$ cat config.mk
export PLATFORM = ihp-sg13g2
export DESIGN_NAME = dmem_arbiter
export DESIGN_NICKNAME = d
export VERILOG_FILES = /design/src/rtl/dmem_arbiter.sv
export SDC_FILE = /design/constraint.sdc
export NUM_CORES = 1
export LEC_CHECK = 0
export BUFFER_PORTS_ARGS = -buffer_cell sg13g2_buf_4
export CORE_MARGIN = 20
export CORE_UTILIZATION = 50
export CTS_CLUSTER_DIAMETER = 150
export CTS_CLUSTER_SIZE = 6
export DETAILED_ROUTE_END_ITERATION = 12
export GPL_TIMING_DRIVEN = 0
export HOLD_SLACK_MARGIN = 0.1
export PLACE_DENSITY = 0.81
export SLEW_MARGIN = 20
export SYNTH_ARGS = -nofsm -noshare
export SYNTH_HDL_FRONTEND = slang
export SYNTH_SLANG_ARGS = --single-unit
$ cat constraint.sdc
create_clock -name clk -period 0.9 [get_ports clk]
set_input_delay 0.045 -clock clk [delete_from_list [all_inputs] [get_ports clk]]
set_output_delay 0.045 -clock clk [all_outputs]
set_load 0.1 [all_outputs]
$ cat src/rtl/dmem_arbiter.sv
`default_nettype none
// ============================================================================
// Module   : dmem_arbiter
// Purpose  : Two-requester round-robin arbiter/sequencer for the single-port
//            data memory. Optional grant counters under DMEM_ARB_STATS_EN.
// Revision : 1.0 - initial release
// ============================================================================
module dmem_arbiter #(
  parameter int DW         = 32,
  parameter int AW         = 32,
  parameter int RESET_PRIO = 0,
  parameter int CNT_W      = 16
) (
  input  logic          clk,
  input  logic          rst_n,
  input  logic          m0_req,
  input  logic          m0_we,
  input  logic [AW-1:0] m0_addr,
  input  logic [DW-1:0] m0_wdata,
  output logic          m0_gnt,
  output logic          m0_rvalid,
  output logic [DW-1:0] m0_rdata,
  input  logic          m1_req,
  input  logic          m1_we,
  input  logic [AW-1:0] m1_addr,
  input  logic [DW-1:0] m1_wdata,
  output logic          m1_gnt,
  output logic          m1_rvalid,
  output logic [DW-1:0] m1_rdata,
`ifdef DMEM_ARB_STATS_EN
  output logic [CNT_W-1:0] m0_gnt_cnt,
  output logic [CNT_W-1:0] m1_gnt_cnt,
`endif
  output logic          mem_we,
  output logic [AW-1:0] mem_addr,
  output logic [DW-1:0] mem_wd,
  input  logic [DW-1:0] mem_rd
);

  typedef enum logic [0:0] {
    S_IDLE   = 1'b0,
    S_ACCESS = 1'b1
  } state_t;

  localparam logic c_reset_prio = (RESET_PRIO != 0);

  state_t        r_state;
  logic          r_prio;
  logic          r_id;
  logic          r_we;
  logic [AW-1:0] r_addr;
  logic [DW-1:0] r_wdata;
  logic          r_rvalid0;
  logic          r_rvalid1;
  logic [DW-1:0] r_rdata0;
  logic [DW-1:0] r_rdata1;

  logic w_any;
  logic w_win;
  logic w_grant;

  assign w_any   = m0_req | m1_req;
  // Winner id: prio only matters when both requesters contend.
  assign w_win   = (m0_req & m1_req) ? r_prio : m1_req;
  // Gate with rst_n so the combinational grant is also forced low in reset.
  assign w_grant = rst_n & (r_state == S_IDLE) & w_any;

  assign m0_gnt    = w_grant & ~w_win;
  assign m1_gnt    = w_grant &  w_win;
  assign m0_rvalid = r_rvalid0;
  assign m1_rvalid = r_rvalid1;
  assign m0_rdata  = r_rdata0;
  assign m1_rdata  = r_rdata1;
  assign mem_we    = r_we & (r_state == S_ACCESS);
  assign mem_addr  = r_addr;
  assign mem_wd    = r_wdata;

  always_ff @(posedge clk or negedge rst_n) begin
    if (!rst_n) begin
      r_state   <= S_IDLE;
      r_prio    <= c_reset_prio;
      r_id      <= 1'b0;
      r_we      <= 1'b0;
      r_addr    <= '0;
      r_wdata   <= '0;
      r_rvalid0 <= 1'b0;
      r_rvalid1 <= 1'b0;
      r_rdata0  <= '0;
      r_rdata1  <= '0;
    end else begin
      r_rvalid0 <= 1'b0;
      r_rvalid1 <= 1'b0;
      case (r_state)
        S_IDLE: begin
          if (w_grant) begin
            r_state <= S_ACCESS;
            r_id    <= w_win;
            r_we    <= w_win ? m1_we    : m0_we;
            r_addr  <= w_win ? m1_addr  : m0_addr;
            r_wdata <= w_win ? m1_wdata : m0_wdata;
            r_prio  <= ~w_win;
          end
        end
        S_ACCESS: begin
          // Memory read is combinational; capture it as the access retires.
          r_state <= S_IDLE;
          if (r_id) begin
            r_rvalid1 <= 1'b1;
            r_rdata1  <= mem_rd;
          end else begin
            r_rvalid0 <= 1'b1;
            r_rdata0  <= mem_rd;
          end
        end
        default: r_state <= S_IDLE;
      endcase
    end
  end

`ifdef DMEM_ARB_STATS_EN
  localparam logic [CNT_W-1:0] c_cnt_one = {{(CNT_W-1){1'b0}}, 1'b1};

  logic [CNT_W-1:0] r_cnt0;
  logic [CNT_W-1:0] r_cnt1;

  // Saturating grant counters.
  always_ff @(posedge clk or negedge rst_n) begin
    if (!rst_n) begin
      r_cnt0 <= '0;
      r_cnt1 <= '0;
    end else begin
      if (m0_gnt && (r_cnt0 != {CNT_W{1'b1}})) r_cnt0 <= r_cnt0 + c_cnt_one;
      if (m1_gnt && (r_cnt1 != {CNT_W{1'b1}})) r_cnt1 <= r_cnt1 + c_cnt_one;
    end
  end

  assign m0_gnt_cnt = r_cnt0;
  assign m1_gnt_cnt = r_cnt1;
`endif

endmodule
`default_nettype wire
==> summary.md, run 1 <==
| Metric | Value |
|---|---|
| Most instantiated cells after synthesis | dfrbpq_1 (134), inv_1 (131), or3_1 (130), o21ai_1 (67), nand3_1 (65) |
| Synthesized cell area | ~12000 um2 |
| Status | aborted with a tool error |
| Worst End Pin Type | output port |
| TritonCTS Buffers | 49 |
| # rows | 40 |
| CTS root buf | buf_8 |
| Synth Register Bits | 134 |
| Worst_ep grt | m1_gnt |
| Exit stage | global routing |
| Ys Warns | 1 |
| Most frequent cell after synthesis | dfrbpq_1 |
| First error | [ERROR DPL-0038] Utilization greater than 100%, impossible to legalize |
| Port buffer count | 298 |
| Die width | about 200 um |
| Max clock buf depth | 3 |
| Gate Count Post-Synth | 660 |
| Leading area contributor after synthesis | dfrbpq_1 |
| Post-DP HPWL | ~28000 um |
| CTS Sinks | approximately 130 |
| Distinct cells, synth | 19 |
| Largest net degree at the start of global routing | 17 |
| Routability cong. | 0.622 |
| H-tree levels | 5 |
| Register area share after synthesis | 53.2% |
| Net Count, Synth | 826 |
| Die height | 197 um |
| Area after DPL | 17200 um2 |
| Setup WS pre-CTS | -1160 ps |
| I/O pins | around 300 |
| Initial core utilization | 52.0% |
| Share of the synthesized area in the top cell type | between 50% and 60% |
| Ys flop type | dfrbpq_1 |
| Mapped Avg Cell Area | 18.7 um2 |
| Top cells by area, synth | dfrbpq_1 (53%), or3_1 (13%), mux2_1 (9.4%) |
-- cells by family after synthesis --
| kind of cell | count (synthesis) | share of synthesized area (%) |
|---|---|---|
| AOI/OAI and AO/OA | 67 | 4.92 |
| buffers and inverters | 186 | 13.3 |
| DFF | 134 | 53.2 |
| muxes | 64 | 9.40 |
| and+or+nand+nor | 209 | 19.2 |
-- stage by stage --
stage / instances / utilization (%) / TNS [ps]
floorplan: 660 / - / -317
global placement: 958 / 70.4 / -78250
detailed placement: 1029 / 72.6 / -88140
CTS: 1270 / 96.0 / -12860
-- what timing repair did --
action                                  4_1_cts
setup buffers                                26
hold buffers                                166
resized for setup                           158
endpoints found under the hold margin       144
endpoints found under the setup margin      127
pin swaps                                    48
==> run 2: changes to the inputs <==
--- a/config.mk
+++ b/config.mk
@@ -7,13 +7,10 @@
 export LEC_CHECK = 0
 export BUFFER_PORTS_ARGS = -buffer_cell sg13g2_buf_4
 export CORE_MARGIN = 20
-export CORE_UTILIZATION = 50
-export CTS_CLUSTER_DIAMETER = 150
-export CTS_CLUSTER_SIZE = 6
+export CORE_UTILIZATION = 40
 export DETAILED_ROUTE_END_ITERATION = 12
 export GPL_TIMING_DRIVEN = 0
-export HOLD_SLACK_MARGIN = 0.1
-export PLACE_DENSITY = 0.81
+export PLACE_DENSITY_LB_ADDON = 0.15
 export SLEW_MARGIN = 20
 export SYNTH_ARGS = -nofsm -noshare
 export SYNTH_HDL_FRONTEND = slang
==> summary.md, run 2 <==
| Metric | Value |
|---|---|
| Reg-to-reg endpoint | mem_addr[4]$_DFFE_PN0P_ |
| Vias after detailed routing | ~7200 |
| CP max-delay cell | dfrbpq_2 |
| Setup TNS | -19870 ps |
| Leading area contributor after synthesis | dfrbpq_1 |
| RSZ-0062 raised after global routing | true |
| Register area share after synthesis | 53.2% (unchanged) |
| Largest family of logic cells by synthesized area | simple AND/OR/NAND/NOR gates |
| Worst-Skew Late Latency | about 370 ps |
| Vias in the first global route | ~7600 |
| Largest net degree at the start of global routing | 17 |
| LEAKAGE | between 700 and 800 nW |
| Aggregate global-route resource usage | 12.0% |
| Synthesized cell area | 12400 um2 (unchanged) |
| CP arrival | 1440 ps |
| Share of cells above drive strength 1 | 35.7% |
| Most frequent cell after synthesis | dfrbpq_1 |
| Ys Warns | 1 (unchanged) |
| Most frequent cells in the layout | buf_4 (311), dlygate4sd3_1 (162), inv_1 (136) |
| Fillers | 1032 |
| Top cells by area, synth | dfrbpq_1 (53%), or3_1 (13%), mux2_1 (9.4%) |
| Layout area overhead | 86.8% |
| Die area | 46500 um2 |
| TritonCTS clock tree | built |
| Wirelength per Cell | 33.3 um |
| Routability cong. | 0.598 (-3.9%) |
| Vias per cell | 5.62 |
| Worst Skew | around 7.3 ps |
| First drt pass iteration count | 4 |
| Final WL | 42800 um |
| Tap Cells | 0 |
| Mapped Avg Cell Area | 18.7 um2 (unchanged) |
| Slew @ Worst Pin | 272 ps |
| Most instantiated cells after synthesis | dfrbpq_1 (134), inv_1 (131), or3_1 (130), o21ai_1 (67), nand3_1 (65) |
| Gate Count Post-Synth | 660 (unchanged) |
| Endpoint class of the critical path | flop |
| Top fanout value on the critical path | 6 |
| Failing checks | max-fanout violations, negative setup slack |
| Post-layout min period | 1220 ps |
| Core ar. | slightly below 30000 um2 |
| Status | complete, but fails checks |
| Nets | 1449 |
| CTS root buf | buf_8 |
| # rows | 45 (+13%) |
| Initial antenna violation count | 0 |
| Max incr delay on CP | 190 ps |
| Max-fanout violation count | 1 |
| CTS clock-pin slew for the worst setup and hold paths | 30 ps |
| Setup Viol. Count Final | 134 |
| Reg2Reg Depth | 10 |
| Metal2 wire length | approximately 23000 um |
| Area after DPL | 17200 um2 (about the same) |
| Worst-path cell chain | buf_2, buf_2, nand2b_1, buf_8, buf_16, buf_16, buf_16, buf_16, o21ai_1, nand3_1 |
| Port buffer count | 298 (unchanged) |
| Post-DP HPWL | 27700 um (+0.33%) |
| Distinct cells, synth | 19 (unchanged) |
| Mux contribution to synthesized area | 9.40% (unchanged) |
| Routed wl Metal4 | 1760 um |
| Worst setup margin | -316 ps |
| Synth Register Bits | 134 (unchanged) |
| Slew Limit Fails | 0 |
| Drt drc | 0 |
| Final Hold Vio Count | 0 |
| CP dominant cell by count | buf_16 |
| H-tree levels | 5 (unchanged) |
| Ys flop type | dfrbpq_1 |
| Post-synthesis compound-gate area fraction | 4.92% (unchanged) |
| ANT cells | 0 |
| Reg2Reg Setup Slack | -320 ps |
| Global-route wire length before repair | 61300 um |
| Max clock buf depth | 3 (unchanged) |
| Simple-gate share of the synthesized area | 19.2% (unchanged) |
| Net Count, Synth | 826 (unchanged) |
| Die height | 216 um (+9.4%) |
| Final instance area | between 20000 and 25000 um2 |
| CP Launch Type | flop |
| WL Metal3 | 18400 um |
| Hold WC Path Type | in2async |
| Max cap viols | 0 |
| Die width | 216 um (+9.4%) |
| Antenna-violating nets left | 0 |
| CTS Sinks | 134 (unchanged) |
| Max_slew headroom | 89.1% |
| Final period utilization | 135% |
| I/O pins | 299 (unchanged) |
| Pwr dens | roughly 1300 nW/um2 |
| DR iter-0 viols | 386 |
| Share of the synthesized area in the top cell type | 53.2% (unchanged) |
| Most common cell after layout, fill and taps aside | buf_4 |
| Initial core utilization | 41.4% (-11 points) |
| Peak Freq | 822 MHz |
| Total grt overflow | 0 |
| Crit path kind | reg2reg |
| Worst EP required | about 1100 ps |
| RR Startpoint | r_state$_DFF_PN0_ |
| Peak VDD IR | 15.3 mV |
| XOR/XNOR share of the synthesized area | 0% (unchanged) |
| TritonCTS Buffers | 49 (unchanged) |
## run 2: cell counts after synthesis
Identical to the previous run, type by type.
## run 2: where the power goes
group          internal [W]  total [W]  switching, W
Clock               0.00528    0.00764       0.00235
Sequential           0.0101     0.0108      0.000665
Combinational       0.00371     0.0109       0.00717
Total                0.0191     0.0293        0.0102
## run 2: repair_timing
item / CTS / global route
endpoints found under the hold margin: 129 / 0
hold buffers: 162 / 0
gates resized for setup: 143 / 24
pin swaps: 66 / 28
setup buffers: 28 / 17
endpoints found under the setup margin: 127 / 134
## run 2: final cells by class
cell class                 count  area [um2]  area share [%]
buffer                        53        1140            4.95
clock buffer                  49        1500            6.52
clock inverter                 6        32.7           0.142
inverter                     131         719            3.11
multi-input combinational    340        4160            18.0
sequential                   134        6570            28.5
timing repair buffer         574        8950            38.8
## run 2: worst max-delay path by stage
| stage | startpoint | end | cells past startpoint |
|---|---|---|---|
| floorplan | r_state$_DFF_PN0_ | r_prio$_DFFE_PN0P_ | 5 |
| detailed placement | rst_n | mem_wd[5]$_DFFE_PN0P_ | 12 |
| global placement | rst_n | mem_wd[0]$_DFFE_PN0P_ | 7 |
| CTS | r_state$_DFF_PN0_ | m1_gnt | 6 |
| global route | r_state$_DFF_PN0_ | mem_wd[9]$_DFFE_PN0P_ | 10 |
| finish | r_state$_DFF_PN0_ | mem_addr[4]$_DFFE_PN0P_ | 10 |
## run 2: per-stage QoR
step,std cells,util (%),power (W),worst slack [ps],hold slack [ps]
detailed placement,1030,57.8,0.0205,-1100,243
finish,1287,77.4,0.0293,-316,29.7
global route,1287,77.4,0.0300,-360,26.4
CTS,1273,76.2,0.0290,-267,33.1
floorplan,660,-,0.0174,-162,142
global placement,958,56.0,0.0204,-793,243
## run 2: metal layers
metal	global-route usage, %	vias up	part of all wire, %
Metal5	0	-	0.0047
Metal4	0.776	2	4.1
Metal3	18.0	251	43
Metal2	30.5	3432	53
Metal1	-	3552	-
## run 2: cell families (layout without fill, tap and decap cells)
logic type,Yosys count,in the layout
and+or+nand+nor,209,209
buffers and inverters,186,813
DFF,134,134
AOI/OAI and AO/OA,67,67
muxes,64,64
## run 2: worst max-delay path, delay by kind of cell, from the launching register on
family,cells,cell delay (ps)
flops,1,190
compound gates,1,120
buf+inv,7,530
simple gates,2,240
No activity file was read; power rests on OpenSTA's default activity.
==> run 3: changes to the inputs <==
--- a/config.mk
+++ b/config.mk
@@ -8,6 +8,7 @@
 export BUFFER_PORTS_ARGS = -buffer_cell sg13g2_buf_4
 export CORE_MARGIN = 20
 export CORE_UTILIZATION = 40
+export CTS_BUF_LIST = sg13g2_buf_4
 export DETAILED_ROUTE_END_ITERATION = 12
 export GPL_TIMING_DRIVEN = 0
 export PLACE_DENSITY_LB_ADDON = 0.15
==> summary.md, run 3 (synthesized netlist as in run 2, its figures left out) <==
| Metric | Value |
|---|---|
| Final WL | 41300 um (-3.6%) |
| Max clock buf depth | 3 (unchanged) |
| TritonCTS clock tree | built |
| Die area | 46500 um2 (unchanged) |
| Worst setup margin | -332 ps (-15.6 ps) |
| Total grt overflow | 0 (unchanged) |
| Wirelength per Cell | 32.5 um (-2.3%) |
| Peak Freq | 812 MHz (-1.3%) |
| Final period utilization | 137% (+1.7 points) |
| Fillers | 1160 (+12%) |
| CP arrival | 1190 ps (-250 ps) |
| Vias in the first global route | 7607 (-0.17%) |
| Crit path kind | reg2out |
| Vias after detailed routing | 7069 (-2.3%) |
| I/O pins | 299 (unchanged) |
| Post-DP HPWL | 27700 um (unchanged) |
| Most frequent cells in the layout | buf_4 (362), dlygate4sd3_1 (164), inv_1 (137) |
| Slew Limit Fails | 0 (unchanged) |
| Internal power | 0.0157 W (-18%) |
| Failing checks | max-fanout violations, negative setup slack |
| Initial antenna violation count | 0 (unchanged) |
| Pwr Total | 0.0252 W (-14%) |
| Aggregate global-route resource usage | 11.6% (-0.37 points) |
| Die height | 216 um (unchanged) |
| Initial core utilization | 41.4% (unchanged) |
| Antenna-violating nets left | 0 (unchanged) |
| Seq pwr share | 42.6% (+5.9 points) |
| Tap Cells | 0 (unchanged) |
| Most common cell after layout, fill and taps aside | buf_4 |
| Switching share of power | 37.6% (+2.8 points) |
| Drt drc | 0 (unchanged) |
| Switch Pwr | 0.00946 W (-7.2%) |
| Max cap viols | 0 (unchanged) |
| Setup WS pre-CTS | -1100 ps (unchanged) |
| Routability cong. | 0.598 (unchanged) |
| ANT cells | 0 (unchanged) |
| Register Area | 6570 um2 (unchanged) |
| Die width | 216 um (unchanged) |
| Post-layout min period | 1230 ps (+15.6 ps) |
| Share of cells above drive strength 1 | 36.0% (+0.21 points) |
| Status | complete, but fails checks |
| Port buffer count | 298 (unchanged) |
| Slew @ Worst Pin | 272 ps (-0.460 ps) |
| Pwr dens | 1150 nW/um2 (-9.6%) |
| Layout area overhead | 77.5% |
| WL Metal3 | 18000 um (-2.3%) |
| First drt pass iteration count | 5 (+1) |
| Global-route wire length before repair | 59600 um (-2.8%) |
| Worst Skew | 10.2 ps (+2.87 ps) |
| Max_slew headroom | 89.2% (about the same) |
| Combinational power share | 42.6% (+5.4 points) |
| Metal2 wire length | 21700 um (-3.9%) |
| Nets | 1433 (-1.1%) |
| Crit path from | r_state$_DFF_PN0_ |
| Max-fanout violation count | 1 (unchanged) |
| CTS clock-pin slew for the worst setup and hold paths | 40 ps (about the same) |
| LEAKAGE | 771 nW (+3.8%) |
| RSZ-0062 raised after global routing | true |
| # rows | 45 (unchanged) |
| Multi-input gate area | 4160 um2 (about the same) |
| CTS root buf | buf_4 |
| Vias per cell | 5.56 (-1.1%) |
| Largest net degree at the start of global routing | 17 (unchanged) |
| CTS Sinks | 134 (unchanged) |
| Core ar. | 29800 um2 (unchanged) |
| RR Startpoint | r_state$_DFF_PN0_ |
| Routed wl Metal4 | 1530 um (-14%) |
| Hold WC Path Type | in2async |
| TritonCTS Buffers | 49 (unchanged) |
| CP Launch Type | flop |
| Reg2Reg Depth | 9 (-1) |
| DR iter-0 viols | 375 (-2.8%) |
| Endpoint class of the critical path | output pin |
| Final Hold Vio Count | 0 (unchanged) |
| Worst EP required | 850 ps (-280 ps) |
| Worst-Skew Late Latency | 390 ps (+20 ps) |
| Clock power share | 14.8% (-11 points) |
| H-tree levels | 5 (unchanged) |
| Peak VDD IR | 14.8 mV (-3.4%) |
| Top fanout value on the critical path | 4 (-2) |
| Highest metal used | Metal5 |
| Setup Viol. Count Final | 123 (-8.2%) |
run 3: cell type report:
class / count / share of cell area [%]
Timing Repair Buffer: 557 / 39.5
Buffer: 54 / 4.93
Sequential cell: 134 / 30.0
Inverter: 131 / 3.25
Clock buffer: 49 / 3.24
Multi-Input combinational cell: 340 / 19.0
Clock inverter: 6 / 0.149
run 3: final timing paths:
check                                                end  slack, ps
worst max-delay path                              m0_gnt       -330
worst min-delay path            mem_addr[13]$_DFFE_PN0P_         40
worst max register to register    mem_wd[29]$_DFFE_PN0P_       -250
worst min register to register          r_we$_DFFE_PN0P_        320
max in group asynchronous        m1_rdata[6]$_DFFE_PN0P_        350
min in group clk                mem_addr[11]$_DFFE_PN0P_        120
run 3: per-layer routing:
layer	global-route usage (%)	vias up
Metal3	17.7	208
Metal2	29.5	3345
Metal1	-	3513
Metal4	0.546	3
Metal5	0	-
run 3: through the flow:
step / util, % / cell area (um2) / hold slack [ps] / instances / TNS [ps]
floorplan: - / 12400 / 142 / 660 / -317
global placement: 56.0 / 16700 / 243 / 958 / -91240
detailed placement: 57.8 / 17200 / 243 / 1030 / -87630
CTS: 73.0 / 21800 / 7.79 / 1261 / -16650
global route: 73.6 / 21900 / 36.1 / 1271 / -24500
finish: 73.6 / 21900 / 40.0 / 1271 / -17390
run 3: repair_timing:
item / in CTS / in global routing
pin swaps: 22 / 32
endpoints found under the setup margin: 119 / 129
gates resized for setup: 139 / 20
hold buffers: 162 / 2
setup buffers: 16 / 14
hold endpoints to repair: 129 / 2
run 3: power groups by stage:
stage / registers, W / clock network (W) / logic (W)
after floorplan: 0.0159 / 0 / 0.00147
after global placement: 0.0107 / 0 / 0.00969
after detailed placement: 0.0107 / 0 / 0.00980
after CTS: 0.0107 / 0.00370 / 0.0106
after global routing: 0.0108 / 0.00402 / 0.0111
final: 0.0107 / 0.00373 / 0.0107
run 3: worst max-delay path, stage by stage, from the launching register on:
cell      delay, ps
dfrbpq_2        200
nand3b_1        120
buf_2           110
buf_8            80
buf_16           70
nor2_2           90
buf_8           130
==> run 4: changes to the inputs <==
--- a/config.mk
+++ b/config.mk
@@ -12,6 +12,7 @@
 export DETAILED_ROUTE_END_ITERATION = 12
 export GPL_TIMING_DRIVEN = 0
 export PLACE_DENSITY_LB_ADDON = 0.15
+export SKIP_LAST_GASP = 1
 export SLEW_MARGIN = 20
 export SYNTH_ARGS = -nofsm -noshare
 export SYNTH_HDL_FRONTEND = slang
==> summary.md, run 4 (synthesized netlist as in run 2, its figures left out) <==
| Metric | Value |
|---|---|
| Die area | 46500 um2 (unchanged) |
| Post-layout min period | 1230 ps (-4.85 ps) |
| Drt drc | 0 (unchanged) |
| Worst EP required | 850 ps (about the same) |
| Final Hold Vio Count | 0 (unchanged) |
| Switching share of power | 37.6% (about the same) |
| Final period utilization | 136% (-0.54 points) |
| Post-DP HPWL | 27700 um (unchanged) |
| CTS root buf | buf_4 |
| Setup TNS | -21760 ps (-4370 ps) |
| Peak VDD IR | 13.8 mV (-7.2%) |
| Status | complete, but fails checks |
| Setup Viol. Count Final | 131 (+6.5%) |
| Tap Cells | 0 (unchanged) |
| Final WL | 41400 um (+0.14%) |
| Wirelength per Cell | 32.5 um (about the same) |
| Port buffer count | 298 (unchanged) |
| CP Launch Type | flop |
| Vias after detailed routing | 7202 (+1.9%) |
| Die width | 216 um (unchanged) |
| ANT cells | 0 (unchanged) |
| DR iter-0 viols | 411 (+9.6%) |
| Vias in the first global route | 7592 (-0.20%) |
| H-tree levels | 5 (unchanged) |
| Antenna-violating nets left | 0 (unchanged) |
| TritonCTS clock tree | built |
| Nets | 1435 (+0.14%) |
| Largest net degree at the start of global routing | 17 (unchanged) |
| Max-fanout violation count | 1 (unchanged) |
| Endpoint class of the critical path | output pin |
| Die height | 216 um (unchanged) |
| Routability cong. | 0.598 (unchanged) |
| Pwr Total | 0.0251 W (about the same) |
| Max_slew headroom | 89.2% (about the same) |
| Register Area | 6570 um2 (unchanged) |
| Reg-to-reg endpoint | mem_addr[10]$_DFFE_PN0P_ |
| Top fanout value on the critical path | 4 (unchanged) |
| Internal power | 0.0157 W (about the same) |
| Worst-Skew Late Latency | 390 ps (about the same) |
| TritonCTS Buffers | 49 (unchanged) |
| Seq pwr share | 42.6% (about the same) |
| RSZ-0062 raised after global routing | true |
| Share of cells above drive strength 1 | 36.1% (+0.18 points) |
| Failing checks | max-fanout violations, negative setup slack |
| Vias per cell | 5.66 (+1.7%) |
| Total grt overflow | 0 (unchanged) |
| Aggregate global-route resource usage | 11.6% (unchanged) |
| Worst Skew | 12.1 ps (+1.85 ps) |
| Combinational power share | 42.6% (about the same) |
| I/O pins | 299 (unchanged) |
| Core ar. | 29800 um2 (unchanged) |
| Fin util | 73.3% (-0.24 points) |
| Initial core utilization | 41.4% (unchanged) |
| Global-route wire length before repair | 59600 um (about the same) |
| Slew Limit Fails | 0 (unchanged) |
| Max cap viols | 0 (unchanged) |
| # rows | 45 (unchanged) |
| CTS clock-pin slew for the worst setup and hold paths | 40 ps (about the same) |
| Most common cell after layout, fill and taps aside | buf_4 |
| Reg2Reg Depth | 10 (+1) |
| Peak Freq | 815 MHz (+0.40%) |
| LEAKAGE | 774 nW (+0.44%) |
| Worst setup margin | -327 ps (+4.85 ps) |
| CTS Sinks | 134 (unchanged) |
| First drt pass iteration count | 5 (unchanged) |
| Reg2Reg Setup Slack | -290 ps (-40 ps) |
| Pwr dens | 1150 nW/um2 (+0.26%) |
| Crit path kind | reg2out |
| Switch Pwr | 0.00945 W (about the same) |
| Initial antenna violation count | 0 (unchanged) |
| Most frequent cells in the layout | buf_4 (361), dlygate4sd3_1 (164), inv_1 (137) |
| RR Startpoint | r_state$_DFF_PN0_ |
| Max clock buf depth | 3 (unchanged) |
| Multi-input gate area | 4160 um2 (unchanged) |
| Slew @ Worst Pin | 271 ps (-1.03 ps) |
| Clock power share | 14.8% (about the same) |
| Layout area overhead | 76.9% |
| CP arrival | 1180 ps (about the same) |
| Hold WC Path Type | in2async |
| Fillers | 1168 (+0.69%) |
==> run 4: repair_timing <==
action / in CTS / in global routing
setup endpoints to repair: 119 / 129
endpoints found under the hold margin: 129 / 2
pin swaps: 21 / 80
setup buffers: 16 / 15
gates resized for setup: 125 / 33
hold buffers: 162 / 2
==> run 4: how the worst max path moves through the flow <==
| stage | startpoint | cells past startpoint | slack, ps | to |
|---|---|---|---|---|
| floorplan | r_state$_DFF_PN0_ | 5 | -160 | r_prio$_DFFE_PN0P_ |
| global placement | rst_n | 7 | -790 | mem_wd[0]$_DFFE_PN0P_ |
| detailed placement | rst_n | 12 | -1100 | mem_wd[5]$_DFFE_PN0P_ |
| CTS | r_prio$_DFFE_PN0P_ | 6 | -320 | m0_gnt |
| global route | r_state$_DFF_PN0_ | 6 | -400 | m0_gnt |
| finish | r_state$_DFF_PN0_ | 6 | -330 | m0_gnt |
==> run 4: area by class of cell <==
| type | instances | area share (%) |
|---|---|---|
| multi-input cells | 340 | 19.0 |
| inverters | 131 | 3.26 |
| repair buffers | 559 | 39.4 |
| plain buffers | 54 | 4.85 |
| clock inverters | 6 | 0.149 |
| flip-flops and latches | 134 | 30.1 |
| clock buffers | 49 | 3.25 |
==> run 4: routing by layer <==
metal   vias up  global-route usage, %  wire [um]
Metal1     3512                      -          -
Metal2     3426                   29.2      21400
Metal3      262                   17.8      18000
Metal4        2                  0.718       1910
Metal5        -                      0          4
==> run 4: stage by stage <==
stage | std cells | area, um2 | setup slack (ps) | hold slack, ps
floorplan | 660 | 12400 | -162 | 142
global placement | 958 | 16700 | -793 | 243
detailed placement | 1030 | 17200 | -1100 | 243
CTS | 1261 | 21600 | -320 | 7.79
global route | 1273 | 21900 | -402 | 33.4
finish | 1273 | 21900 | -327 | 34.1
==> run 4: critical path, stage by stage, from the launching register on <==
cell and delay [ps]:
dfrbpq_2 200, nand3b_1 120, buf_2 110, buf_8 80, buf_16 70, nor2_2 90
buf_8 130
==> run 4: power by group through the flow <==
stage	clock [W]	sequential, W	combinational [W]
5_1_grt	0.00402	0.0108	0.0111
3_5_place_dp	0	0.0107	0.00980
2_1_floorplan	0	0.0159	0.00147
3_3_place_gp	0	0.0107	0.00969
4_1_cts	0.00370	0.0107	0.0106
6_report	0.00372	0.0107	0.0107
